[src/rtl/du_pkg.sv]
// Shared definitions for the debug-unit clock controller: command codes,
// FSM state encodings and default widths.
package du_pkg;

  localparam int unsigned DU_NB_CNT = 32;
  localparam int unsigned DU_STEP_W = 8;
  localparam int unsigned DU_PC_W   = 32;

  typedef enum logic [1:0] {
    CMD_CLEAR = 2'b00,
    CMD_RUN   = 2'b01,
    CMD_STEP  = 2'b10,
    CMD_HALT  = 2'b11
  } du_cmd_e;

  typedef enum logic [1:0] {
    ST_IDLE = 2'b00,
    ST_RUN  = 2'b01,
    ST_STEP = 2'b10,
    ST_DONE = 2'b11
  } du_state_e;

  // The pipeline clock is enabled exactly in the two executing states
  function automatic logic du_clk_en(input du_state_e st);
    return (st == ST_RUN) || (st == ST_STEP);
  endfunction

endpackage

[src/rtl/du_sat_counter.sv]
// Saturating up-counter of enabled pipeline cycles; clear wins over enable.
module du_sat_counter #(
  parameter int unsigned NB_CNT = 32
) (
  input  logic              i_clk,
  input  logic              i_reset,
  input  logic              i_en,
  input  logic              i_clr,
  output logic [NB_CNT-1:0] o_count
);

  logic [NB_CNT-1:0] count_q;
  logic [NB_CNT-1:0] count_d;

  // Next count: clear, or increment until all-ones
  always_comb begin
    count_d = count_q;
    if (i_clr) begin
      count_d = '0;
    end else if (i_en && (count_q != {NB_CNT{1'b1}})) begin
      count_d = count_q + NB_CNT'(1);
    end
  end

  // Count register
  always_ff @(posedge i_clk or negedge i_reset) begin
    if (!i_reset) begin
      count_q <= '0;
    end else begin
      count_q <= count_d;
    end
  end

  assign o_count = count_q;

endmodule

[src/rtl/du_clk_ctrl.sv]
// Debug-unit clock controller: gates the pipeline clock enable from
// RUN / STEP / HALT / CLEAR commands and counts enabled cycles.
// Optional PC breakpoint support is compiled in with `define DU_BREAKPOINT_EN.
module du_clk_ctrl
  import du_pkg::*;
#(
  parameter int unsigned NB_CNT      = DU_NB_CNT,
  parameter int unsigned STEP_CYCLES = 1
) (
  input  logic               i_clk,
  input  logic               i_reset,
  input  logic               i_cmd_valid,
  input  logic [1:0]         i_cmd,
  output logic               o_cmd_ready,
  input  logic               i_halt_instr,
`ifdef DU_BREAKPOINT_EN
  input  logic [DU_PC_W-1:0] i_pc,
  input  logic [DU_PC_W-1:0] i_bp_addr,
  input  logic               i_bp_valid,
`endif
  output logic               o_dunit_clk_en,
  output logic [NB_CNT-1:0]  o_cycle_count,
  output logic [1:0]         o_state,
  output logic               o_done
);

  du_state_e            state_q;
  du_state_e            state_d;
  logic [DU_STEP_W-1:0] step_q;
  logic [DU_STEP_W-1:0] step_d;
  logic                 clk_en_q;
  logic                 clk_en_d;
  logic                 ready_q;
  logic                 ready_d;
  logic                 done_q;
  logic                 done_d;

  du_cmd_e              cmd_c;
  logic                 cmd_fire_c;
  logic                 halt_hit_c;
  logic                 bp_hit_c;
  logic                 clear_c;

  assign cmd_c      = du_cmd_e'(i_cmd);
  assign cmd_fire_c = i_cmd_valid && ready_q;
  // Program end only counts when the pipeline actually advanced this cycle
  assign halt_hit_c = i_halt_instr && clk_en_q;

`ifdef DU_BREAKPOINT_EN
  assign bp_hit_c = i_bp_valid && (i_pc == i_bp_addr);
`else
  assign bp_hit_c = 1'b0;
`endif

  // State register plus registered outputs
  always_ff @(posedge i_clk or negedge i_reset) begin
    if (!i_reset) begin
      state_q  <= ST_IDLE;
      step_q   <= '0;
      clk_en_q <= 1'b0;
      ready_q  <= 1'b1;
      done_q   <= 1'b0;
    end else begin
      state_q  <= state_d;
      step_q   <= step_d;
      clk_en_q <= clk_en_d;
      ready_q  <= ready_d;
      done_q   <= done_d;
    end
  end

  // Next-state and step-counter logic; program end overrides everything
  always_comb begin
    state_d = state_q;
    step_d  = step_q;
    clear_c = 1'b0;
    case (state_q)
      ST_IDLE: begin
        if (cmd_fire_c) begin
          case (cmd_c)
            CMD_RUN:   state_d = ST_RUN;
            CMD_STEP: begin
              state_d = ST_STEP;
              step_d  = DU_STEP_W'(STEP_CYCLES);
            end
            CMD_CLEAR: clear_c = 1'b1;
            default:   state_d = ST_IDLE;
          endcase
        end
      end
      ST_RUN: begin
        if (halt_hit_c) begin
          state_d = ST_DONE;
        end else if (bp_hit_c) begin
          state_d = ST_IDLE;
        end else if (cmd_fire_c && (cmd_c == CMD_HALT)) begin
          state_d = ST_IDLE;
        end
      end
      ST_STEP: begin
        if (halt_hit_c) begin
          state_d = ST_DONE;
          step_d  = '0;
        end else begin
          step_d = step_q - DU_STEP_W'(1);
          if (step_q <= DU_STEP_W'(1)) begin
            state_d = ST_IDLE;
          end
        end
      end
      ST_DONE: begin
        if (cmd_fire_c && (cmd_c == CMD_CLEAR)) begin
          state_d = ST_IDLE;
          clear_c = 1'b1;
        end
      end
      default: state_d = ST_IDLE;
    endcase
  end

  // Output decode from the upcoming state so every output is a flop
  always_comb begin
    clk_en_d = du_clk_en(state_d);
    ready_d  = (state_d != ST_STEP);
    done_d   = (state_d == ST_DONE) && (state_q != ST_DONE);
  end

  du_sat_counter #(
    .NB_CNT (NB_CNT)
  ) u_cnt (
    .i_clk   (i_clk),
    .i_reset (i_reset),
    .i_en    (clk_en_q),
    .i_clr   (clear_c),
    .o_count (o_cycle_count)
  );

  assign o_dunit_clk_en = clk_en_q;
  assign o_cmd_ready    = ready_q;
  assign o_state        = state_q;
  assign o_done         = done_q;

endmodule

[config.mk]
export PLATFORM = asap7
export DESIGN_NAME = du_clk_ctrl
export DESIGN_NICKNAME = d
export VERILOG_FILES = /design/src/rtl/du_pkg.sv /design/src/rtl/du_sat_counter.sv /design/src/rtl/du_clk_ctrl.sv
export SDC_FILE = /design/constraint.sdc
export NUM_CORES = 1
export LEC_CHECK = 0
export ABC_AREA = 0
export BUFFER_PORTS_ARGS = -buffer_cell BUFx2_ASAP7_75t_R
export CAP_MARGIN = 30
export CORE_ASPECT_RATIO = 1.2
export CORE_MARGIN = 1
export CORE_UTILIZATION = 52
export CORNER = TC
export CTS_CLUSTER_SIZE = 25
export DETAILED_ROUTE_END_ITERATION = 8
export PLACE_DENSITY_LB_ADDON = 0.1
export RECOVER_POWER = 50
export SKIP_CTS_REPAIR_TIMING = 1
export SLEW_MARGIN = 0
export SYNTH_ARGS = -nofsm -noshare
export SYNTH_HDL_FRONTEND = slang
export SYNTH_SLANG_ARGS = --single-unit
[constraint.sdc]
# times in ps, capacitances in fF
create_clock -name i_clk -period 335 [get_ports i_clk]
set_input_delay 67 -clock i_clk [delete_from_list [all_inputs] [get_ports i_clk]]
set_output_delay 67 -clock i_clk [all_outputs]
set_load 2 [all_outputs]
==> results of run 1 <==
==> state kept, by name, indices dropped and copies added (netlist names) <==
name            flops
o_state             2
u_cnt.o_count      32
o_done              1
o_cmd_ready         1
step_q              8
o_dunit_clk_en      1
==> worst paths after layout <==
path | from | to | slack (ps) | cells after the start
max | u_cnt.o_count[15] | u_cnt.o_count[28] | -4 | 6
min | i_reset | u_cnt.o_count[31] | 32 | 1
max reg2reg | u_cnt.o_count[15] | u_cnt.o_count[28] | -4 | 6
min reg2reg | u_cnt.o_count[31] | u_cnt.o_count[31] | 62 | 1
max in group asynchronous | i_reset | u_cnt.o_count[4] | 210 | 2
min in group i_clk | u_cnt.o_count[31] | u_cnt.o_count[31] | 62 | 1
==> stage by stage <==
stage	worst slack, ps	setup TNS (ps)	cell area [um^2]	utilization	instances
5_1_grt	-11.4	-35.1	47.8	0.700	457
3_3_place_gp	4.17	0	47.1	0.689	448
4_1_cts	-6.34	-10.6	47.8	0.699	456
6_report	-4.05	-4.91	47.8	0.700	457
3_5_place_dp	-3.21	-3.21	47.1	0.689	448
2_1_floorplan	-3.78	-3.78	39.2	-	308
==> power by group <==
part | leakage (nW) | internal (mW) | switching [mW] | total, mW
registers | 6.89 | 0.169 | 0.0354 | 0.205
logic | 30.4 | 0.137 | 0.139 | 0.276
clock network | 0.725 | 0.0294 | 0.0512 | 0.0806
total | 38.0 | 0.336 | 0.226 | 0.561
==> metal layers <==
metal	wire length, um	track usage
M2	273	0.194
M3	398	0.191
M4	65	0.0247
M5	22	0.0243
M6	0	0
M7	0	0
==> cell families after synthesis <==
group           Yosys count  synth area share
buf+inv                  49            0.0641
compound gates           58             0.179
other cells               1           0.00118
xor+xnor                  6            0.0260
simple gates            105             0.269
flops                    45             0.460
==> Yosys cell counts (2+ instances only) <==
master,count
XNOR2x2_ASAP7_75t_R,6
OR5x1_ASAP7_75t_R,5
BUFx3_ASAP7_75t_R,2
AND5x1_ASAP7_75t_R,2
OR4x2_ASAP7_75t_R,3
NOR3x1_ASAP7_75t_R,2
OR2x2_ASAP7_75t_R,10
AND2x2_ASAP7_75t_R,6
OR3x1_ASAP7_75t_R,18
NOR2x1_ASAP7_75t_R,11
OR4x1_ASAP7_75t_R,16
AND4x1_ASAP7_75t_R,4
OA211x2_ASAP7_75t_R,13
AOI211x1_ASAP7_75t_R,3
INVx1_ASAP7_75t_R,42
OAI21x1_ASAP7_75t_R,11
OA21x2_ASAP7_75t_R,8
NAND2x1_ASAP7_75t_R,11
BUFx2_ASAP7_75t_R,5
AO21x1_ASAP7_75t_R,13
AND3x1_ASAP7_75t_R,15
DFFASRHQNx1_ASAP7_75t_R,45
AOI21x1_ASAP7_75t_R,7
==> critical path, stage by stage (launching register included) <==
cell,delay [ps]
DFFASRHQNx1_ASAP7_75t_R,76
OR4x1_ASAP7_75t_R,47
OR5x2_ASAP7_75t_R,62
OR3x1_ASAP7_75t_R,40
OR3x2_ASAP7_75t_R,46
OR3x1_ASAP7_75t_R,34
AOI21x1_ASAP7_75t_R,13
==> cell type report <==
type	instances	area, um^2
flip-flops and latches	45	17.1
inverters	42	1.84
fillers	408	20.5
clock inverters	1	0.0729
repair buffers	82	6.56
well taps	66	1.92
clock buffers	7	0.612
multi-input cells	169	17.8
tie cells	45	1.97
==> cell usage in the layout, fill, tap and decap left out, types with 8 or more instances in the layout <==
master,netlist,layout
NAND2x1_ASAP7_75t_R,11,11
OR4x1_ASAP7_75t_R,16,16
OR2x2_ASAP7_75t_R,10,10
OA211x2_ASAP7_75t_R,13,13
AO21x1_ASAP7_75t_R,13,12
BUFx2_ASAP7_75t_R,5,52
INVx1_ASAP7_75t_R,42,42
BUFx3_ASAP7_75t_R,2,35
AND3x1_ASAP7_75t_R,15,15
DFFASRHQNx1_ASAP7_75t_R,45,45
OA21x2_ASAP7_75t_R,8,8
OAI21x1_ASAP7_75t_R,11,11
OR3x1_ASAP7_75t_R,18,16
NOR2x1_ASAP7_75t_R,11,11
TIEHIx1_ASAP7_75t_R,1,45
==> metrics list, run 1 <==
* Routed via count divided by cell count: 6.36
* Worst EP required: 373 ps
* Worst slew pin tran: 158 ps
* Worst Path Arrival: 377 ps
- The initial utilization of the core area, before any placement, comes to 0.543.
* Initial DRC count: 53
* Hold Violations, Final: 0
- Counting along the longest clock path gives a buffer depth of 2.
- In this run the cell area of the synthesized design comes to 37.1 um^2.
* Clock slew at reported path FFs: 40 ps
* Clock tree root buffer cell: BUFx2_ASAP7_75t_R
- Along the worst path, the maximum fanout reaches 6.
- In the synthesized netlist the async set-or-reset flop fraction comes to 1.00.
* Cts bufs inserted: 5
- Number of buffers added on ports: 42
- Hold WS: 31.9 ps
- Setup Crit Path Kind: register to register
- Commonest register cell after synthesis: DFFASRHQNx1_ASAP7_75t_R
- Setup repair after global routing could not meet its margin everywhere.
* DIE WIDTH: 9.71 um
- Largest cells by area after synthesis: DFFASRHQNx1_ASAP7_75t_R, INVx1_ASAP7_75t_R, OR4x1_ASAP7_75t_R, OR3x1_ASAP7_75t_R, OA211x2_ASAP7_75t_R
- Share of final-layout standard cells stronger than drive strength 1: 0.366
- Max cap viols: 0
- 0 antenna diodes ended up in the layout.
- Routability-driven placement finished with a final weighted congestion of 0.561.
- Post-synth cell types: 29
- In this run the static leakage power is 38.0 nW.
* Average wire per standard cell: 1.66 um
- Of all cell types, the one taking the most synthesized area is DFFASRHQNx1_ASAP7_75t_R.
- Violations in the final reports: setup timing
- Clock latency on the worst-skew pair, taken at its later pin, is 56 ps.
- Number of flip-flops and latches in the synthesized netlist: 45
* Pins Over Slew Limit: 0
* Setup-violating endpoint count in the final report: 2
- Least setup slack across all paths after layout: -4.05 ps
- Maximum number of pins on one net before global-route repair: 37
- The worst pin sits at a relative slew slack of 0.506.
- The tightest min-delay check is of the input pin to async pin type.
- NumNets Final: 396
* Number of placement rows: 33
* Area share of the leading cell type in the synthesized netlist: 0.460
- Max IR drop VDD: 0.00257 V
- The share of the Yosys chip area taken by registers is 0.460.
- Dpl hpwl: 597 um
- After global routing the overflow that remains totals 0.
* Number of instances in the synthesized netlist: 264
- Chip height: 11.3 um
- Nature of the critical path startpoint: register
- Length of the first detailed-routing pass in iterations: 3
* Via count of the first global-routing pass: 2707
- Subtracting the final worst setup slack from the clock period gives 339 ps.
- In the routed design, unresolved DRC markers number 0.
- TritonCTS built the clock tree.
- Final worst-path cycle share: 1.01
* Count of antenna-violating nets left after detailed routing: 0
- Across the routed clock network, the largest skew measured is 5.96 ps.
* First-pass GRT wire length: 1280 um
- 43 I/O pins were placed.
* Run status: finished with violations
- After synthesis, the mean cell area works out to 0.140 um^2.
- Highest achievable clock rate: 2950 MHz
- For this run, the total global-route usage over all layers was measured as 0.0894.
- Placeable core region: 68.3 um^2
- Warnings, synthesis: 1
- Total clock sinks: 45
- Pwr dens: 11700 nW/um^2
- Total vias in the final route: 2906
- After layout, the design draws a total of 561 uW.
* Area of the die: 109 um^2
- Endpoint kind of the worst setup timing path: register
- The H-tree was split into 2 levels.
* Signed area change from the synthesized netlist to the final layout: 28.9%
* Final wirelength: 759 um
Note: power is estimated with default switching activity, not from simulation.
==> inputs of run 2 (changes only) <==
--- a/config.mk
+++ b/config.mk
@@ -10,10 +10,11 @@
 export CAP_MARGIN = 30
 export CORE_ASPECT_RATIO = 1.2
 export CORE_MARGIN = 1
-export CORE_UTILIZATION = 52
+export CORE_UTILIZATION = 62
 export CORNER = TC
 export CTS_CLUSTER_SIZE = 25
 export DETAILED_ROUTE_END_ITERATION = 8
+export MAX_ROUTING_LAYER = M5
 export PLACE_DENSITY_LB_ADDON = 0.1
 export RECOVER_POWER = 50
 export SKIP_CTS_REPAIR_TIMING = 1
==> constraint.sdc (replaced) <==
# times in ps, capacitances in fF
create_clock -name i_clk -period 420 [get_ports i_clk]
set_input_delay 84 -clock i_clk [delete_from_list [all_inputs] [get_ports i_clk]]
set_output_delay 84 -clock i_clk [all_outputs]
set_load 2 [all_outputs]
==> run 2 against run 1 <==
  * The flow now finishes without violations
  * Wire length is 5.9% lower
  * Via count is 4.8% lower
  * Global-route usage rose by 3.7 points
  * Clock-buffer cell count stayed put
  * Worst setup slack improved by 45 ps
  * Design area fell by 7.0%
  * Critical endpoint is now u_cnt.o_count[30]
==> metrics list, run 2 (synthesis gave the netlist of run 1 again) <==
- Run status: complete, no violations
- Area of the die: 94.9 um^2 (-13%)
- The post-route setup TNS was 0 ps (+4.91 ps).
- The worst-path maximum fanout is 12 (+6).
- Setup-violating endpoint count in the final report: 0 (-2)
* Number of placement rows: 31 (-6.1%)
- Post-route non-filler standard cell count: 418 (-8.5%)
- The placed cell area came to 43.8 um^2 (-7.0%).
- The max capacitance violation total came to 0 (unchanged).
- The total vias in the final route was 2766 (-4.8%).
* Area taken by multi-input logic gates: 17.6 um^2 (-0.98%)
- The final hold violation count is 0 (unchanged).
- The routed wirelength normalized by instance count is 1.71 um (+2.8%).
- The count of final max-slew check failures came to 0 (unchanged).
* List of cells traversed by the critical path: OR3x1 -> OR5x1 -> NOR3x1 -> AO21x1 -> BUFx3 -> OR3x1 -> OA211x2
- The maximum number of pins on one net before global-route repair was 46 (+24%).
- The clock transition at the registers of the reported paths came to 40 ps (about the same).
* Highest achievable clock rate: 2630 MHz (-11%)
- The worst setup path is launched from a register.
* Clock skew after layout: 5.98 ps (+0.0227 ps)
- Signed area change from the synthesized netlist to the final layout: 19.9%
* Setup Crit Path Kind: register to register
- Pwr dens: 9610 nW/um^2 (-18%)
- The required time of the worst setup path was 460 ps (+87 ps).
* Largest register FFs: 32 (unchanged)
* Lkg Pwr: 31.5 nW (-17%)
* Number of design rule violations left after detail routing: 0 (unchanged)
* Commonest non-fill, non-tap cells in the layout: BUFx2_ASAP7_75t_R, DFFASRHQNx1_ASAP7_75t_R, TIEHIx1_ASAP7_75t_R, INVx1_ASAP7_75t_R, OR3x1_ASAP7_75t_R
- Most common cell on crit path: OR3x1_ASAP7_75t_R
* Clock network latency to the later pin of the worst-skew pair: 56 ps (about the same)
- CP delay by family, top: simple AND/OR/NAND/NOR gates
* Count of antenna-violating nets left after detailed routing: 0 (unchanged)
* Instance count on the critical path: 7 (+1)
* Cts bufs inserted: 5 (unchanged)
- DIE WIDTH: 9.06 um (-6.7%)
* NumNets Final: 361 (-8.8%)
* Worst min path class: input pin to async pin
* H-tree Lvls: 2 (unchanged)
- Clock tree from TritonCTS: built
- Slew headroom: 0.401 (-0.105)
* Most common cell after layout, fill and taps aside: BUFx2_ASAP7_75t_R
- For this design, the slowest cell found on the critical path is DFFASRHQNx1_ASAP7_75t_R.
- Routability Congestion: 0.616 (+9.8%)
* Endpoint kind of the worst setup timing path: register
* Diode count: 0 (unchanged)
- Finished layout cell area: 44.4 um^2 (-7.0%)
- Worst slew pin tran: 192 ps (+33.6 ps)
* Worst Path Arrival: 420 ps (+43 ps)
- Length of the first detailed-routing pass in iterations: 3 (unchanged)
* Initial DRC count: 33 (-38%)
- Placeable core region: 58.8 um^2 (-14%)
* Chip height: 10.5 um (-6.9%)
- The storage element area came to 17.1 um^2 (unchanged).
- Starting density of the core: 0.631 (+0.0883)
- The final-layout fill cell count came to 331 (-19%).
* I/O pin total: 43 (unchanged)
- Final worst-path cycle share: 0.904 (-0.108)
- The wire length of the first global-routing pass was 1190 um (-7.1%).
- Maximum count of clock buffers along a single path: 2 (unchanged)
- The per-cell via count in the routed design was 6.62 (+4.1%).
- In this run the clock root is driven by a BUFx2_ASAP7_75t_R.
- Via count of the first global-routing pass: 2542 (-6.1%)
- The sum of overflow across all layers after global routing was 0 (unchanged).
* Final critical delay including setup and external delays: 380 ps (+40.5 ps)
- The worst path buffer plus inverter count was 1 (+1).
- Delay of the slowest critical-path stage: 78 ps (+2 ps)
* RSZ-0062 raised after global routing: false
- Total routing resource utilization after global routing: 0.126 (+0.0371)
- Cell depth of the worst flop-to-flop path: 7 (+1)
- The total wire length was 714 um (-5.9%).
- The share of the core filled with cells was 0.756 (+0.0566).
- Number of buffers added on ports: 42 (unchanged)
- Share of final-layout standard cells stronger than drive strength 1: 0.292 (-0.0736)
- The placed wire-length estimate after detailed placement was 543 um (-9.0%).
- Cell count after placement: 410 (-8.5%)
- The total number of clock tree sinks is 45 (unchanged).
- Max IR drop VDD: 0.00250 V (-2.7%)
-- run 2: cell types whose count changed in the layout (fill, tap and decap cells not counted), sizes merged --
cell	delta
BUF	-35
-- run 2: report_power, final --
group	internal (mW)	switching [mW]	total [mW]
clock	0.0235	0.0404	0.0638
sequential	0.135	0.0345	0.170
combinational	0.0928	0.101	0.194
total	0.251	0.176	0.427
-- run 2: area by class of cell --
type | instances | share of cell area
Clock buffer | 7 | 0.0138
Clock inverter | 1 | 0.00164
Inverter | 42 | 0.0413
Multi-Input combinational cell | 169 | 0.396
Sequential cell | 45 | 0.384
Tap cell | 62 | 0.0407
Tie cell | 45 | 0.0443
Timing Repair Buffer | 47 | 0.0784
-- run 2: layer usage --
layer | wire [um] | global-route usage | part of all wire | up-vias
M1 | - | - | - | 1062
M2 | 238 | 0.207 | 0.33 | 1501
M3 | 384 | 0.211 | 0.54 | 175
M4 | 67 | 0.0260 | 0.094 | 28
M5 | 22 | 0.0268 | 0.031 | 0
M6 | 0 | - | 0 | 0
M7 | 0 | - | 0 | -
-- run 2: stage by stage --
stage	setup WS [ps]	hold WS (ps)	total power, mW
2_1_floorplan	79.2	57.3	0.325
3_3_place_gp	56.1	62.8	0.365
3_5_place_dp	50.8	63.1	0.367
4_1_cts	43.7	61.1	0.428
5_1_grt	31.0	62.7	0.443
6_report	40.5	60.0	0.427
-- run 2: final timing paths --
path	startpoint	slack, ps	end
worst max-delay path	u_cnt.o_count[0]	40	u_cnt.o_count[30]
worst min-delay path	i_reset	60	u_cnt.o_count[5]
worst max register to register	u_cnt.o_count[0]	40	u_cnt.o_count[30]
worst min register to register	u_cnt.o_count[31]	61	u_cnt.o_count[31]
max in group asynchronous	i_reset	282	o_cmd_ready
min in group i_clk	u_cnt.o_count[31]	61	u_cnt.o_count[31]
-- run 2: worst reg2reg max path, delay by kind of cell, from the launching register on --
family	cells	stage delay [ps]
flops	1	78
simple gates	4	184
compound gates	2	64
buf+inv	1	39
==> inputs of run 3 (changes only) <==
--- a/config.mk
+++ b/config.mk
@@ -6,6 +6,7 @@
 export NUM_CORES = 1
 export LEC_CHECK = 0
 export ABC_AREA = 0
+export ABC_CLOCK_PERIOD_IN_PS = 420
 export BUFFER_PORTS_ARGS = -buffer_cell BUFx2_ASAP7_75t_R
 export CAP_MARGIN = 30
 export CORE_ASPECT_RATIO = 1.2
@@ -16,7 +17,7 @@
 export DETAILED_ROUTE_END_ITERATION = 8
 export MAX_ROUTING_LAYER = M5
 export PLACE_DENSITY_LB_ADDON = 0.1
-export RECOVER_POWER = 50
+export RECOVER_POWER = 25
 export SKIP_CTS_REPAIR_TIMING = 1
 export SLEW_MARGIN = 0
 export SYNTH_ARGS = -nofsm -noshare
==> run 3 against run 2 <==
  * First-iteration DRC count did not move
  * Wire length unchanged
  * Clock skew unchanged
  * Clock-buffer cell count unchanged
  * Non-clock buffer count stayed put
  * Sequential share of layout area about the same
  * Global-route usage did not move
  * Combinational power hardly changed
  * Critical endpoint unchanged
==> metrics list, run 3 (synthesis gave the netlist of run 1 again) <==
- Largest register FFs: 32 (unchanged)
- Worst slew pin tran: 192 ps (-0.000641 ps)
* Endpoint kind of the worst setup timing path: register
- Setup-violating endpoint count in the final report: 0 (unchanged)
- Total routing resource utilization after global routing: 0.126 (unchanged)
- Final worst-path cycle share: 0.904 (about the same)
- Maximum number of pins on one net before global-route repair: 46 (unchanged)
- Max cap viols: 0 (unchanged)
* Core Util, Final: 0.757 (about the same)
- The count of antenna diodes in the layout is 0 (unchanged).
- Area taken by multi-input logic gates: 17.6 um^2 (unchanged)
* Placeable core region: 58.8 um^2 (unchanged)
* Setup Crit Path Kind: register to register
- Number of design rule violations left after detail routing: 0 (unchanged)
- Routability Congestion: 0.616 (unchanged)
- Leaving out fill and tap cells, the most frequent cell in the layout is BUFx2_ASAP7_75t_R.
- Overall overflow remaining after global route: 0 (unchanged)
- STA classifies the critical path startpoint as a register.
* DIE WIDTH: 9.06 um (unchanged)
- Chip height: 10.5 um (unchanged)
- The pre-CTS worst setup slack is 50.8 ps (unchanged).
- Length of the first detailed-routing pass in iterations: 3 (unchanged)
- Commonest non-fill, non-tap cells in the layout: BUFx2_ASAP7_75t_R, DFFASRHQNx1_ASAP7_75t_R, TIEHIx1_ASAP7_75t_R, INVx1_ASAP7_75t_R, OR3x1_ASAP7_75t_R
- Max IR drop VDD: 0.00250 V (about the same)
* H-tree Lvls: 2 (unchanged)
* Share of final-layout standard cells stronger than drive strength 1: 0.292 (unchanged)
- Clock tree from TritonCTS: built
- The post-route setup TNS is 0 ps (unchanged).
- Pwr dens: 9620 nW/um^2 (+0.11%)
- Average wire per standard cell: 1.71 um (unchanged)
- The clock insertion delay at the later pin of the skew report was 56 ps (about the same).
- The storage element area is 17.1 um^2 (unchanged).
- The post-layout minimum cycle time was 380 ps (-0.000300 ps).
- The number of buffers added by the clock tree synthesis step is 5 (unchanged).
* Hold Violations, Final: 0 (unchanged)
- The area of the die was 94.9 um^2 (unchanged).
* Starting density of the core: 0.631 (unchanged)
* Initial DRC count: 33 (unchanged)
- I/O pin total: 43 (unchanged)
- The placed wire-length estimate after detailed placement came to 543 um (unchanged).
* Maximum count of clock buffers along a single path: 2 (unchanged)
- Count of antenna-violating nets left after detailed routing: 0 (unchanged)
- The upper clock frequency limit is 2630 MHz (unchanged).
* Slew headroom: 0.401 (about the same)
- Setup repair after global routing left no endpoint under its margin.
- The run finished with clean final reports.
- The area growth from synthesis to final layout is 19.9% (about the same).
- Worst Path Arrival: 420 ps (about the same)
- Total vias in the final route: 2766 (unchanged)
- The count of port buffers added during placement is 42 (unchanged).
* Worst min path class: input pin to async pin
- The number of global-route vias before repair came to 2542 (unchanged).
- The total wire length came to 714 um (unchanged).
* Design Power: 428 uW (+0.15%)
* Pins Over Slew Limit: 0 (unchanged)
* Least setup slack across all paths after layout: 40.5 ps (+0.000300 ps)
- The worst-path maximum fanout was 12 (unchanged).
* First-pass GRT wire length: 1190 um (unchanged)
- Total clock sinks: 45 (unchanged)
* Number of placement rows: 31 (unchanged)
- The final worst clock skew came to 5.98 ps (unchanged).
- Clock tree root buffer cell: BUFx2_ASAP7_75t_R
- The required time of the worst setup path is 460 ps (about the same).
- Lkg Pwr: 31.5 nW (+0.11%)
* NumNets Final: 361 (unchanged)
* Fill cell count: 330 (-0.30%)
- The clock transition at the registers of the reported paths came to 40 ps (about the same).
* Routed via count divided by cell count: 6.62 (unchanged)
==> run 3: worst paths after layout <==
kind                            depth (start not counted)              start  slack [ps]                 to
worst max-delay path                                    7   u_cnt.o_count[0]          40  u_cnt.o_count[30]
worst min-delay path                                    1            i_reset          60   u_cnt.o_count[5]
worst max register to register                          7   u_cnt.o_count[0]          40  u_cnt.o_count[30]
worst min register to register                          1  u_cnt.o_count[31]          61  u_cnt.o_count[31]
max in group asynchronous                               1            i_reset         282        o_cmd_ready
min in group i_clk                                      1  u_cnt.o_count[31]          61  u_cnt.o_count[31]
==> run 3: cell type report <==
class	instances	share of cell area
Tap cell	62	0.0407
Clock inverter	1	0.00164
Tie cell	45	0.0443
Inverter	42	0.0413
Timing Repair Buffer	47	0.0787
Clock buffer	7	0.0138
Multi-Input combinational cell	169	0.396
Sequential cell	45	0.384
==> run 3: metal layers <==
layer	wire (um)	vias up	track usage	part of all wire
M1	-	1062	-	-
M2	238	1501	0.207	0.33
M3	384	175	0.211	0.54
M4	67	28	0.0260	0.094
M5	22	0	0.0268	0.031
M6	0	0	-	0
M7	0	-	-	0
==> run 3: power breakdown <==
| part | leakage (nW) | switching [mW] | internal (mW) | total [mW] |
|---|---|---|---|---|
| Sequential | 6.89 | 0.0346 | 0.135 | 0.170 |
| Combinational | 23.9 | 0.101 | 0.0933 | 0.194 |
| Clock | 0.725 | 0.0404 | 0.0235 | 0.0638 |
| Total | 31.5 | 0.176 | 0.252 | 0.428 |
==> run 3: critical path, stage by stage (launching register included) <==
cell and delay (ps):
DFFASRHQNx1_ASAP7_75t_R 78, OR3x1_ASAP7_75t_R 53, OR5x1_ASAP7_75t_R 67, NOR3x1_ASAP7_75t_R 32, AO21x1_ASAP7_75t_R 36, BUFx3_ASAP7_75t_R 39, OR3x1_ASAP7_75t_R 26, OA211x2_ASAP7_75t_R 28
==> run 3: per-stage QoR <==
step | instance area [um^2] | std cells | hold slack [ps]
CTS | 44.5 | 418 | 61.1
detailed placement | 43.8 | 410 | 63.1
floorplan | 39.0 | 308 | 57.3
global placement | 43.8 | 410 | 62.8
finish | 44.5 | 418 | 60.0
global route | 44.5 | 418 | 62.7
